### src/rtl/dff_pipe_pkg.sv
// -----------------------------------------------------------------------------
// dff_pipe_pkg
//   Shared defaults and types for the elastic register pipeline (dff_pipe).
//   Contents:
//     DEFAULT_BIT_WIDTH - default data width of one pipeline word
//     DEFAULT_DEPTH     - default number of register stages
//     pipe_word_t       - one data word at the default width
// -----------------------------------------------------------------------------
package dff_pipe_pkg;

    localparam int DEFAULT_BIT_WIDTH = 64;
    localparam int DEFAULT_DEPTH     = 4;

    typedef logic [DEFAULT_BIT_WIDTH-1:0] pipe_word_t;

endpackage : dff_pipe_pkg

### src/rtl/dff_pipe_stage.sv
// -----------------------------------------------------------------------------
// dff_pipe_stage
//   One elastic pipeline stage: a data register plus a valid flag.
//   The stage advances when it is empty or when its contents are taken
//   downstream. An empty stage therefore always accepts, so bubbles collapse.
// Ports:
//   clk          in   rising-edge clock
//   rst_n        in   asynchronous active-low reset (clears data and valid)
//   flush_in     in   synchronous clear of the valid flag
//   take_in      in   the next stage (or the consumer) takes this stage's word
//   up_valid_in  in   valid of the word offered by the previous stage
//   up_data_in   in   data offered by the previous stage
//   adv_out      out  this stage loads from upstream on the next edge
//   valid_out    out  stage holds a valid word
//   data_out     out  stage data
// -----------------------------------------------------------------------------
module dff_pipe_stage
    import dff_pipe_pkg::*;
#(
    parameter int BIT_WIDTH = DEFAULT_BIT_WIDTH
) (
    input  logic                 clk,
    input  logic                 rst_n,
    input  logic                 flush_in,
    input  logic                 take_in,
    input  logic                 up_valid_in,
    input  logic [BIT_WIDTH-1:0] up_data_in,
    output logic                 adv_out,
    output logic                 valid_out,
    output logic [BIT_WIDTH-1:0] data_out
);

    logic                 valid_q, valid_d;
    logic [BIT_WIDTH-1:0] data_q,  data_d;

    assign adv_out = !valid_q || take_in;

    // NOTE: every variable gets its hold value first so no path leaves it
    // unassigned; otherwise synthesis infers a latch.
    always_comb begin
        valid_d = valid_q;
        data_d  = data_q;
        if (adv_out) begin
            valid_d = up_valid_in;
            // Data only moves with a valid word, so idle stages do not toggle.
            if (up_valid_in) begin
                data_d = up_data_in;
            end
        end
        // Flush outranks any advance; data contents are don't-care once invalid.
        if (flush_in) begin
            valid_d = 1'b0;
        end
    end

    // NOTE: non-blocking assignments for all state so every flop samples the
    // pre-edge values regardless of process evaluation order.
    // NOTE: the data register is reset as well as the valid flag because the
    // output word must read zero straight out of reset.
    always_ff @(posedge clk or negedge rst_n) begin
        if (!rst_n) begin
            valid_q <= 1'b0;
            data_q  <= '0;
        end else begin
            valid_q <= valid_d;
            data_q  <= data_d;
        end
    end

    assign valid_out = valid_q;
    assign data_out  = data_q;

endmodule : dff_pipe_stage

### src/rtl/dff_pipe.sv
// -----------------------------------------------------------------------------
// dff_pipe
//   Parametrised elastic register pipeline with valid/ready handshake,
//   bubble collapsing, synchronous flush and a registered occupancy count.
// Ports:
//   clk        in   rising-edge clock
//   rst_n_in   in   asynchronous active-low reset
//   d_in       in   upstream data
//   valid_in   in   upstream data valid
//   ready_out  out  pipeline accepts d_in this cycle
//   q_output   out  data of the last stage
//   valid_out  out  last stage holds valid data
//   ready_in   in   downstream accepts q_output this cycle
//   flush_in   in   synchronous clear of all stage valids
//   count_out  out  number of valid stages, 0..DEPTH
// -----------------------------------------------------------------------------
module dff_pipe
    import dff_pipe_pkg::*;
#(
    parameter  int BIT_WIDTH = DEFAULT_BIT_WIDTH,
    parameter  int DEPTH     = DEFAULT_DEPTH,
    localparam int CNT_W     = $clog2(DEPTH + 1)
) (
    input  logic                 clk,
    input  logic                 rst_n_in,
    input  logic [BIT_WIDTH-1:0] d_in,
    input  logic                 valid_in,
    output logic                 ready_out,
    output logic [BIT_WIDTH-1:0] q_output,
    output logic                 valid_out,
    input  logic                 ready_in,
    input  logic                 flush_in,
    output logic [CNT_W-1:0]     count_out
);

    if (DEPTH < 1) begin : g_bad_depth
        $error("dff_pipe: DEPTH must be at least 1");
    end

    logic             in_xfer;
    logic             out_xfer;
    logic [CNT_W-1:0] count_q, count_d;

    // The ready chain is purely combinational from ready_in back to stage 0:
    // each stage advances if it is empty or the stage after it advances.
    for (genvar i = 0; i < DEPTH; i++) begin : g_stage
        logic                 adv;
        logic                 take;
        logic                 up_valid;
        logic [BIT_WIDTH-1:0] up_data;
        logic                 v;
        logic [BIT_WIDTH-1:0] data;

        if (i == DEPTH - 1) begin : g_last
            assign take = ready_in;
        end else begin : g_inner
            assign take = g_stage[i+1].adv;
        end

        if (i == 0) begin : g_first
            assign up_valid = in_xfer;
            assign up_data  = d_in;
        end else begin : g_chain
            assign up_valid = g_stage[i-1].v;
            assign up_data  = g_stage[i-1].data;
        end

        dff_pipe_stage #(
            .BIT_WIDTH (BIT_WIDTH)
        ) u_stage (
            .clk         (clk),
            .rst_n       (rst_n_in),
            .flush_in    (flush_in),
            .take_in     (take),
            .up_valid_in (up_valid),
            .up_data_in  (up_data),
            .adv_out     (adv),
            .valid_out   (v),
            .data_out    (data)
        );
    end

    // Input is refused during a flush so the offered word cannot slip past it.
    assign ready_out = g_stage[0].adv && !flush_in;
    assign valid_out = g_stage[DEPTH-1].v;
    assign q_output  = g_stage[DEPTH-1].data;

    assign in_xfer  = valid_in && ready_out;
    assign out_xfer = valid_out && ready_in;

    // Simultaneous in and out leaves the count unchanged; the handshake itself
    // keeps it inside 0..DEPTH, so no saturation is needed.
    always_comb begin
        count_d = count_q;
        if (flush_in) begin
            count_d = '0;
        end else begin
            count_d = count_q + CNT_W'(in_xfer) - CNT_W'(out_xfer);
        end
    end

    always_ff @(posedge clk or negedge rst_n_in) begin
        if (!rst_n_in) begin
            count_q <= '0;
        end else begin
            count_q <= count_d;
        end
    end

    assign count_out = count_q;

endmodule : dff_pipe

### config.mk
export PLATFORM = asap7
export DESIGN_NAME = dff_pipe
export DESIGN_NICKNAME = d
export VERILOG_FILES = /design/src/rtl/dff_pipe_pkg.sv /design/src/rtl/dff_pipe_stage.sv /design/src/rtl/dff_pipe.sv
export SDC_FILE = /design/constraint.sdc
export NUM_CORES = 1
export LEC_CHECK = 0
export ABC_AREA = 0
export BUFFER_PORTS_ARGS = -buffer_cell BUFx2_ASAP7_75t_R
export CAP_MARGIN = 20
export CORE_UTILIZATION = 48
export CORNER = TC
export CTS_BUF_LIST = BUFx16f_ASAP7_75t_R
export CTS_CLUSTER_DIAMETER = 5
export DETAILED_ROUTE_END_ITERATION = 16
export GPL_ROUTABILITY_DRIVEN = 0
export MAX_ROUTING_LAYER = M5
export PLACE_DENSITY = 0.69
export SLEW_MARGIN = 15
export SYNTH_ARGS = -nofsm -noshare
export SYNTH_HDL_FRONTEND = slang
export SYNTH_HIERARCHICAL = 1
export SYNTH_MINIMUM_KEEP_SIZE = 0
export SYNTH_SLANG_ARGS = --single-unit
export TNS_END_PERCENT = 50
### constraint.sdc
# times in ps, capacitances in fF
create_clock -name clk -period 580 [get_ports clk]
set_input_delay 0 -clock clk [delete_from_list [all_inputs] [get_ports clk]]
set_output_delay 0 -clock clk [all_outputs]
set_load 2 [all_outputs]
==> metrics.csv, run 1 <==
stage,metric,value,unit
grt,all-layer global routing usage,12.9,%
timing,TNS Setup,0,ps
yosys,area fraction in compound gates after synthesis,31.7,%
pwr,"IR drop worst, VDD",3180,uV
placed_design,placed insts,1634,
routing,Vias/cell,6.97,
floorplan,I/O pin count,138,
clock_tree,Max Root-Sink Buffers,3,
setup_path,CP Class,reg2reg,
layout,Filler cells,2017,
routing,WL M4,410,um
layout,area growth from synthesis to layout,22.7,%
clock_tree,CTS Buf Count,35,
yosys,Adder-Cell Fraction of Synth Area,0.113,%
layout,# nets final,1737,
routing,via count,12800,
yosys,Simple-Gate Fraction of Synth Area,0.579,%
layout,post-layout util,59.8,%
clock_tree,TritonCTS Sinks,263,
setup_path,startpoint types,register,
yosys,Syn Inst Count,1190,
clock_tree,CTS H-tree lvls,2,
pwr,power per cell area,7120,nW/um^2
yosys,Syn Area/Cell,0.152,um^2
clock_tree,Clock Latency Late Sink,73,ps
routing,M2 WL,1370,um
outcome,status,finished clean,
yosys,#FFs+latches synth,263,
setup_path,"Max FO, Critical Path",66,
setup_path,"Arr. time, crit path",510,ps
timing,Slew @ Worst Pin,254,ps
timing,Fmax achieved,2170,MHz
timing,"Period Utilization, post-route",79.5,%
routing,DRT Pass-1 Iters,4,
yosys,Synth Warn #,36,
timing,final hold vios,0,
routing,# DRC,0,
yosys,count of cell types in the netlist,24,
yosys,sequential cell area fraction in the yosys report,55.0,%
floorplan,Die X,21.4,um
timing,crit path time final,461,ps
placed_design,port buffer count,137,
routing,M3 Wirelength,1880,um
pwr,sw frac,28.3,%
pwr,Reg power frac,36.2,%
pwr,logic gate share of total power,19.9,%
run,maxcap violations,0,
routing,Routed WL,3800,um
grt,first-pass GRT wire length,5920,um
routing,wire length per cell,2.07,um
routing,antenna-violating nets left,0,
floorplan,full die area,459,um^2
layout,share of layout cells above drive strength 1,51.0,%
floorplan,num rows,71,
grt,GRT overflow,0,
grt,vias in the first global route,11400,
yosys,xor and xnor area share after synthesis,0.185,%
timing,Final WS setup,119,ps
layout,Finished Layout Cells,1833,
clock_tree,clk slew on worst S/H paths,11,ps
placed_design,pre-CTS WS,125,ps
timing,Slew HR,20.5,%
clock_tree,post-CTS setup buffers,0,
placed_design,hpwl dp,2290,um
timing,Final Skew,7.24,ps
floorplan,Die Height,21.4,um
yosys,"Cell Area, Synth",181,um^2
pwr,Pint,0.00113,W
clock_tree,Clock Root Buffer,BUFx16f,
pwr,clock network power share,43.9,%
layout,ant diodes,0,
min_path,worst min-delay path class,in2reg,
timing,Final Max Tran Viols,0,
setup_path,Crit path required time,629,ps
setup_path,endpoint class of the critical path,register,
clock_tree,TritonCTS clock tree,built,
yosys,main combinational cell family by area after synthesis,compound AO/OA/AOI/OAI gates,
floorplan,initial core utilization,48.8,%
pwr,LEAKAGE,165,nW
grt,largest net degree at the start of global routing,139,
timing,unrepaired setup endpoints after global routing,no,
floorplan,core box area,372,um^2
pwr,Sw Pwr,0.000449,W
timing,final setup fails,0,
routing,Iter 0 DRT Violations,339,
## what timing repair did
action / 4_1_cts / 5_1_grt
setup endpoints to repair: 0 / 0
hold buffers: 138 / 0
hold endpoints to repair: 209 / 0
## state kept, by name (all words and copies together), names as in the netlist
name,cells
g_stage.u_stage/data_out,256
g_stage.u_stage/valid_out,4
count_out,3
## cells by family (layout without fill, tap and decap cells)
logic type,count (synthesis),count (layout)
AOI/OAI and AO/OA,526,526
buffers and inverters,382,625
DFF,263,263
and+or+nand+nor,11,11
other,5,263
xor gates and xnor gates,2,2
adders and majority gates,1,1
## power groups by stage
stage	logic [W]	clock network (W)	registers [W]
after floorplan	0.000231	0	0.000577
after global placement	0.000296	0	0.000578
after detailed placement	0.000299	0	0.000580
after CTS	0.000316	0.000698	0.000573
after global routing	0.000334	0.000720	0.000576
final	0.000315	0.000695	0.000573
## cells in the mapped netlist, drive strengths merged
library cell | number | share of area [%]
INV | 269 | 6.5
DFFASRHQN | 263 | 55
OA211 | 257 | 17
AO21 | 256 | 14
BUF | 113 | 5.8
AOI21 | 5 | 0.32
OAI21 | 5 | 0.32
TIEHI | 5 | 0.12
OR2 | 4 | 0.19
AND2 | 2 | 0.097
NOR2 | 2 | 0.097
XNOR2 | 2 | 0.19
AND4 | 1 | 0.064
AOI211 | 1 | 0.097
AOI22 | 1 | 0.080
FA | 1 | 0.11
NAND2 | 1 | 0.080
OA21 | 1 | 0.056
OR3 | 1 | 0.048
## layout by cell type, fill, tap and decap left out
| cell type | instances |
|---|---|
| AO21x1 | 16 |
| OAI21x1 | 5 |
| AOI21x1 | 5 |
| AO21x2 | 240 |
| INVx6 | 2 |
| BUFx16f | 35 |
| AND4x2 | 1 |
| NAND2x2 | 1 |
| NOR2x1 | 2 |
| INVx8 | 1 |
| INVx3 | 4 |
| INVx5 | 2 |
| DFFASRHQNx1 | 263 |
| OA211x2 | 257 |
| XNOR2x2 | 1 |
| BUFx8 | 2 |
| FAx1 | 1 |
| BUFx3 | 19 |
| TIEHIx1 | 263 |
| AND2x2 | 2 |
| AOI211x1 | 1 |
| INVx2 | 11 |
| INVx1 | 269 |
| OA21x2 | 1 |
| XNOR2x1 | 1 |
| INVx4 | 3 |
| CKINVDCx6p67 | 3 |
| BUFx6f | 1 |
| OR2x2 | 4 |
| OR3x1 | 1 |
| AOI22x1 | 1 |
| BUFx2 | 273 |
## stage by stage
| stage | area (um^2) | power [W] | hold slack [ps] |
|---|---|---|---|
| floorplan | 193 | 0.000807 | -21.2 |
| global placement | 198 | 0.000875 | 32.5 |
| detailed placement | 198 | 0.000879 | 32.3 |
| CTS | 222 | 0.00159 | 1.12 |
| global route | 222 | 0.00163 | 0.471 |
| finish | 222 | 0.00158 | 1.84 |
## worst paths after layout
| check | start | to | slack [ps] | cells past startpoint |
|---|---|---|---|---|
| worst min-delay path | d_in[23] | g_stage[0].u_stage/data_out[23] | 2 | 4 |
| worst max register to register | g_stage[3].u_stage/valid_out | g_stage[0].u_stage/data_out[35] | 119 | 7 |
| worst max-delay path | g_stage[3].u_stage/valid_out | g_stage[0].u_stage/data_out[35] | 119 | 7 |
| max in group asynchronous | rst_n_in | g_stage[0].u_stage/data_out[10] | 472 | 5 |
| min in group asynchronous | rst_n_in | g_stage[2].u_stage/data_out[19] | 16 | 5 |
| worst min register to register | g_stage[0].u_stage/data_out[60] | g_stage[0].u_stage/data_out[60] | 70 | 2 |
## critical path, cell delays in order (launching register included)
cell,delay (ps)
DFFASRHQNx1,59
OR2x2,29
OR2x2,24
OR2x2,24
BUFx3,54
OAI21x1,107
BUFx3,81
AO21x2,39
## area by class of cell
cell class	instances	area, um^2	area share [%]
Clock buffer	35	11.2	5.05
Clock inverter	26	2.77	1.25
Inverter	269	11.8	5.32
Multi-Input combinational cell	540	59.0	26.6
Sequential cell	263	99.7	44.9
Tap cell	142	4.14	1.86
Tie cell	263	11.5	5.18
Timing Repair Buffer	295	22.1	9.92
## layer usage
layer	vias up	GRT usage, %	share of wire, %
M2	7173	23.0	36
M5	0	2.57	3.7
M7	-	-	0
M4	149	2.64	11
M3	768	20.4	49
M6	0	-	0
M1	4681	-	-
Note: power is estimated with default switching activity, not from simulation.
==> run 2: changes to the inputs <==
==> constraint.sdc (replaced) <==
# times in ps, capacitances in fF
create_clock -name clk -period 462 [get_ports clk]
set_input_delay 0 -clock clk [delete_from_list [all_inputs] [get_ports clk]]
set_output_delay 0 -clock clk [all_outputs]
set_load 2 [all_outputs]
==> run 2 against run 1 <==
  * Global-route usage decreased by 0.18 points
  * Critical path type unchanged
  * Worst setup slack worse by 42 ps
  * Power increased by 32%
  * Sequential share of layout area is 0.31 points lower
  * Utilization up 0.42 points
  * Largest power group unchanged
  * Hold slack got worse by 5.6 ps
  * The flow now finishes with violations (negative hold slack)
  * Sequential power up 25%
  * Fmax rose by 20%
  * First-iteration DRC count increased by 7.4%
==> metrics.csv, run 2 (same netlist as run 1, synthesis figures left out) <==
stage,metric,value,unit
setup_path,"Arr. time, crit path",447,ps
clock_tree,clk slew on worst S/H paths,10,ps
setup_path,CP Class,reg2reg,
setup_path,R2R Path End,g_stage[0].u_stage/data_out[39],
routing,wire length per cell,2.02,um
run,maxcap violations,0,
setup_path,crit-path leading delay family,simple AND/OR/NAND/NOR gates,
routing,via count,12700,
floorplan,full die area,459,um^2
timing,unrepaired setup endpoints after global routing,no,
grt,all-layer global routing usage,12.7,%
timing,Hold WS,-3.78,ps
timing,"Period Utilization, post-route",83.4,%
grt,vias in the first global route,11500,
layout,ant diodes,0,
setup_path,Worst Path Buf+Inv,1,
timing,Slew @ Worst Pin,235,ps
floorplan,initial core utilization,48.8,%
pwr,power per cell area,9340,nW/um^2
grt,first-pass GRT wire length,5900,um
layout,share of layout cells above drive strength 1,51.4,%
layout,# nets final,1742,
setup_path,flop2flop setup slack,76,ps
routing,Iter 0 DRT Violations,364,
setup_path,"Max FO, Critical Path",65,
grt,GRT overflow,0,
setup_path,cells on worst reg2reg path,9,
clock_tree,TritonCTS Sinks,263,
setup_path,endpoint class of the critical path,register,
clock_tree,CTS H-tree lvls,2,
timing,Final WS setup,76.5,ps
timing,crit path time final,386,ps
setup_path,"Slowest-stage cell, CP",OA211x2,
clock_tree,TritonCTS clock tree,built,
routing,Routed WL,3730,um
clock_tree,Clock Root Buffer,BUFx16f,
setup_path,startpoint types,register,
pwr,LEAKAGE,169,nW
floorplan,core box area,372,um^2
grt,largest net degree at the start of global routing,87,
floorplan,Die Height,21.4,um
clock_tree,Max Root-Sink Buffers,3,
timing,Slew HR,26.4,%
timing,Final Skew,6.90,ps
setup_path,Crit path required time,524,ps
placed_design,pre-CTS WS,89.6,ps
layout,Filler cells,1924,
timing,Fmax achieved,2590,MHz
floorplan,num rows,71,
timing,final setup fails,0,
routing,DRT Pass-1 Iters,4,
clock_tree,Clock Latency Late Sink,74,ps
timing,Final Max Tran Viols,0,
placed_design,port buffer count,137,
min_path,worst min-delay path class,in2async,
layout,multi-input logic area,59.0,um^2
layout,area growth from synthesis to layout,23.5,%
routing,Vias/cell,6.88,
layout,post-layout util,60.2,%
pwr,"IR drop worst, VDD",3010,uV
layout,FF/Latch Area,99.7,um^2
floorplan,Die X,21.4,um
layout,number of flip-flops under the largest register name,256,
routing,# DRC,0,
placed_design,hpwl dp,2260,um
outcome,failing checks,negative hold slack,
outcome,status,"finished, violations left",
layout,"most common cell after layout, fill and taps aside",BUFx2,
setup_path,crit-path max cell delay,69,ps
timing,final hold vios,2,
clock_tree,CTS Buf Count,38,
floorplan,I/O pin count,138,
setup_path,crit-path most repeated cell,OR2x2,
setup_path,crit path cell chain,OR2x2 > OR2x2 > OR2x2 > OR2x2 > NAND2x2 > NOR2x1 > BUFx3 > OA211x2 > AO21x2,
setup_path,reg-to-reg startpoint,g_stage[3].u_stage/valid_out,
layout,most frequent cells in the layout,"273 x BUFx2, 267 x INVx1, 263 x DFFASRHQNx1, 263 x TIEHIx1, 257 x OA211x2",
routing,antenna-violating nets left,0,
clock_tree,post-CTS setup buffers,0,
## run 2: report_power, final
part / switching, W / internal [W]
Sequential: 0.0000352 / 0.000683
Clock: 0.000347 / 0.000630
Combinational: 0.000196 / 0.000198
## run 2: worst max path at each step
stage	start	endpoint	slack [ps]	cells past startpoint
floorplan	g_stage[3].u_stage/valid_out	g_stage[0].u_stage/data_out[0]	-19	18
global placement	g_stage[3].u_stage/valid_out	g_stage[0].u_stage/data_out[28]	94	9
detailed placement	g_stage[3].u_stage/valid_out	g_stage[3].u_stage/data_out[42]	90	4
CTS	g_stage[3].u_stage/valid_out	g_stage[3].u_stage/data_out[42]	86	4
global route	g_stage[3].u_stage/valid_out	g_stage[0].u_stage/data_out[43]	66	9
finish	g_stage[3].u_stage/valid_out	g_stage[0].u_stage/data_out[39]	76	9
## run 2: stage by stage
step | cells | setup TNS (ps) | hold WS, ps | total power [W] | area [um^2]
floorplan | 1448 | -1193 | -21.2 | 0.00101 | 193
global placement | 1637 | 0 | 9.09 | 0.00110 | 198
detailed placement | 1637 | 0 | 8.69 | 0.00110 | 198
CTS | 1843 | 0 | 1.85 | 0.00210 | 224
global route | 1843 | 0 | 5.49 | 0.00215 | 224
finish | 1843 | 0 | -3.78 | 0.00209 | 224
## run 2: area by class of cell
class	count	share of cell area [%]
flip-flops and latches	263	44.5
well taps	142	1.85
repair buffers	297	9.95
clock buffers	41	5.88
inverters	269	5.28
multi-input cells	540	26.4
tie cells	263	5.14
clock inverters	28	0.984
## run 2: what timing repair did
| action | in CTS | in global routing |
|---|---|---|
| hold buffers | 137 | 0 |
| gates resized for setup | 0 | 0 |
| endpoints found under the hold margin | 141 | 0 |
## run 2: worst register-to-register path, delay by kind of cell, from the launching register on
kind	cells	stage delay (ps)
buf+inv	1	53
simple gates	6	148
flops	1	59
compound gates	2	115
## run 2: layer usage
metal	global-route usage [%]	vias up	part of all wire [%]	wire, um
M3	20.7	704	51	1900
M5	2.34	0	3.3	123
M1	-	4695	-	-
M7	-	-	0	0
M2	22.5	7157	38	1400
M4	2.19	132	8.0	298
M6	-	0	0	0
==> run 3: changes to the inputs <==
--- a/config.mk
+++ b/config.mk
@@ -15,7 +15,7 @@
 export DETAILED_ROUTE_END_ITERATION = 16
 export GPL_ROUTABILITY_DRIVEN = 0
 export MAX_ROUTING_LAYER = M5
-export PLACE_DENSITY = 0.69
+export PLACE_DENSITY = 0.71
 export SLEW_MARGIN = 15
 export SYNTH_ARGS = -nofsm -noshare
 export SYNTH_HDL_FRONTEND = slang
==> constraint.sdc (replaced) <==
# times in ps, capacitances in fF
create_clock -name clk -period 326 [get_ports clk]
set_input_delay 0 -clock clk [delete_from_list [all_inputs] [get_ports clk]]
set_output_delay 0 -clock clk [all_outputs]
set_load 2 [all_outputs]
==> run 3 against run 2 <==
  * Sequential cell count is the same
  * Register-to-register slack lost 81 ps
  * Largest power group unchanged
  * Non-clock buffer count grew 20
  * Die area is the same
  * First-iteration DRC count shrank 1.9%
  * The run ends with negative setup slack unresolved
  * Power grew 38%
==> metrics.csv, run 3 (same netlist as run 1, synthesis figures left out) <==
stage,metric,value,unit
layout,Filler cells,1916,
setup_path,reg-to-reg startpoint,g_stage[3].u_stage/valid_out,
clock_tree,clk slew on worst S/H paths,11,ps
layout,multi-input logic area,59.1,um^2
clock_tree,CTS Buf Count,35,
timing,final setup fails,2,
run,maxcap violations,0,
setup_path,CP Class,reg2reg,
layout,number of flip-flops under the largest register name,256,
routing,Routed WL,3710,um
grt,GRT overflow,0,
layout,# nets final,1759,
routing,via count,12600,
floorplan,core box area,372,um^2
clock_tree,CTS H-tree lvls,2,
timing,"Period Utilization, post-route",101,%
outcome,failing checks,negative setup slack,
grt,vias in the first global route,11700,
clock_tree,Clock Latency Late Sink,74,ps
floorplan,Die Height,21.4,um
timing,TNS Setup,-6.94,ps
clock_tree,TritonCTS Sinks,263,
placed_design,hpwl dp,2340,um
setup_path,Critical Path Start,g_stage[3].u_stage/valid_out,
min_path,worst min-delay path class,in2async,
routing,DRT Pass-1 Iters,4,
placed_design,dpl cell area,200,um^2
routing,antenna-violating nets left,0,
floorplan,I/O pin count,138,
clock_tree,Clock Root Buffer,BUFx16f,
clock_tree,TritonCTS clock tree,built,
outcome,status,"finished, violations left",
floorplan,Die X,21.4,um
clock_tree,Max Root-Sink Buffers,3,
setup_path,Crit path required time,379,ps
placed_design,pre-CTS WS,-38.7,ps
grt,all-layer global routing usage,12.7,%
layout,FF/Latch Area,99.7,um^2
pwr,LEAKAGE,174,nW
layout,share of layout cells above drive strength 1,51.9,%
layout,most frequent cells in the layout,"273 x BUFx2, 266 x INVx1, 263 x DFFASRHQNx1, 263 x TIEHIx1, 257 x OA211x2",
grt,first-pass GRT wire length,5860,um
setup_path,startpoint types,register,
timing,Final Max Tran Viols,0,
timing,final hold vios,0,
setup_path,"Arr. time, crit path",384,ps
layout,area growth from synthesis to layout,24.7,%
routing,wire length per cell,2.00,um
floorplan,num rows,71,
setup_path,"Max FO, Critical Path",3,
layout,fin area,226,um^2
pwr,power per cell area,12700,nW/um^2
layout,post-layout util,60.8,%
timing,Slew HR,49.4,%
placed_design,port buffer count,137,
pwr,"IR drop worst, VDD",4790,uV
floorplan,full die area,459,um^2
timing,crit path time final,331,ps
routing,# DRC,0,
grt,largest net degree at the start of global routing,80,
timing,Final WS setup,-4.78,ps
floorplan,initial core utilization,48.8,%
layout,"most common cell after layout, fill and taps aside",BUFx2,
routing,Vias/cell,6.79,
timing,Final Skew,8.07,ps
setup_path,endpoint class of the critical path,register,
layout,ant diodes,0,
routing,Iter 0 DRT Violations,357,
timing,Fmax achieved,3020,MHz
timing,Slew @ Worst Pin,162,ps
timing,unrepaired setup endpoints after global routing,yes,
==> run 3: cell types whose count changed in the layout (fill, tap and decap cells not counted), moves of 2 or more <==
| cell | before | now |
|---|---|---|
| BUFx6f | 3 | 14 |
| BUFx10 | 0 | 3 |
| BUFx4 | 0 | 2 |
| INVx2 | 13 | 11 |
| BUFx16f | 41 | 39 |
| INVx4 | 4 | 7 |
| INVx3 | 5 | 0 |
==> run 3: metrics by stage <==
stage	power (W)	hold WS (ps)	cells
global placement	0.00156	15.0	1649
floorplan	0.00144	-21.2	1448
global route	0.00296	5.45	1856
finish	0.00288	4.40	1856
CTS	0.00288	2.97	1849
detailed placement	0.00157	14.3	1649
==> run 3: worst paths after layout <==
kind                                                   end  slack [ps]  cells after the start
setup / recovery                              count_out[2]          -5                     10
hold / removal              g_stage[3].u_stage/data_out[6]           4                      5
setup reg to reg                              count_out[2]          -5                     10
hold reg to reg            g_stage[0].u_stage/data_out[58]          69                      2
max in group asynchronous  g_stage[3].u_stage/data_out[37]         257                      5
min in group clk                              count_out[0]           6                      6
==> run 3: repair_timing <==
action / CTS / global route
cloned: 0 / 2
endpoints found under the hold margin: 135 / 0
hold buffers: 138 / 0
pin swaps: 3 / 3
resized for setup: 5 / 14
setup endpoints to repair: 21 / 125
setup buffers: 0 / 3
==> run 3: worst max-delay path, stage by stage (launching register included) <==
cell         delay (ps)
DFFASRHQNx1          63
OR2x2                29
OR2x2                24
OR2x2                24
OR2x2                28
NAND2x2              17
AOI211x1             13
OA21x2               34
FAx1                 28
XNOR2x1              28
AND2x2               22
==> run 3: area by class of cell <==
| type | instances | share of cell area, % |
|---|---|---|
| clock buffers | 37 | 5.25 |
| flip-flops and latches | 263 | 44.1 |
| multi-input cells | 540 | 26.1 |
| repair buffers | 317 | 11.4 |
| inverters | 269 | 5.24 |
| well taps | 142 | 1.83 |
| clock inverters | 25 | 0.961 |
| tie cells | 263 | 5.09 |
==> run 3: power by group <==
part	total [W]	switching, W	internal (W)	leakage (nW)
Sequential	0.00102	0.0000500	0.000968	41.9
Combinational	0.000569	0.000280	0.000288	111
Clock	0.00129	0.000477	0.000811	21.5
Total	0.00288	0.000808	0.00207	174
==> run 3: per-layer routing <==
metal  track usage [%]  vias up  part of all wire, %  wire length [um]
M3                21.2      667                   52              1920
M4                2.58      132                  9.0               333
M1                   -     4725                    -                 -
M2                21.3     7087                   36              1330
M7                   -        -                    0                 0
M6                   -        0                    0                 0
M5                2.43        0                  3.3               124
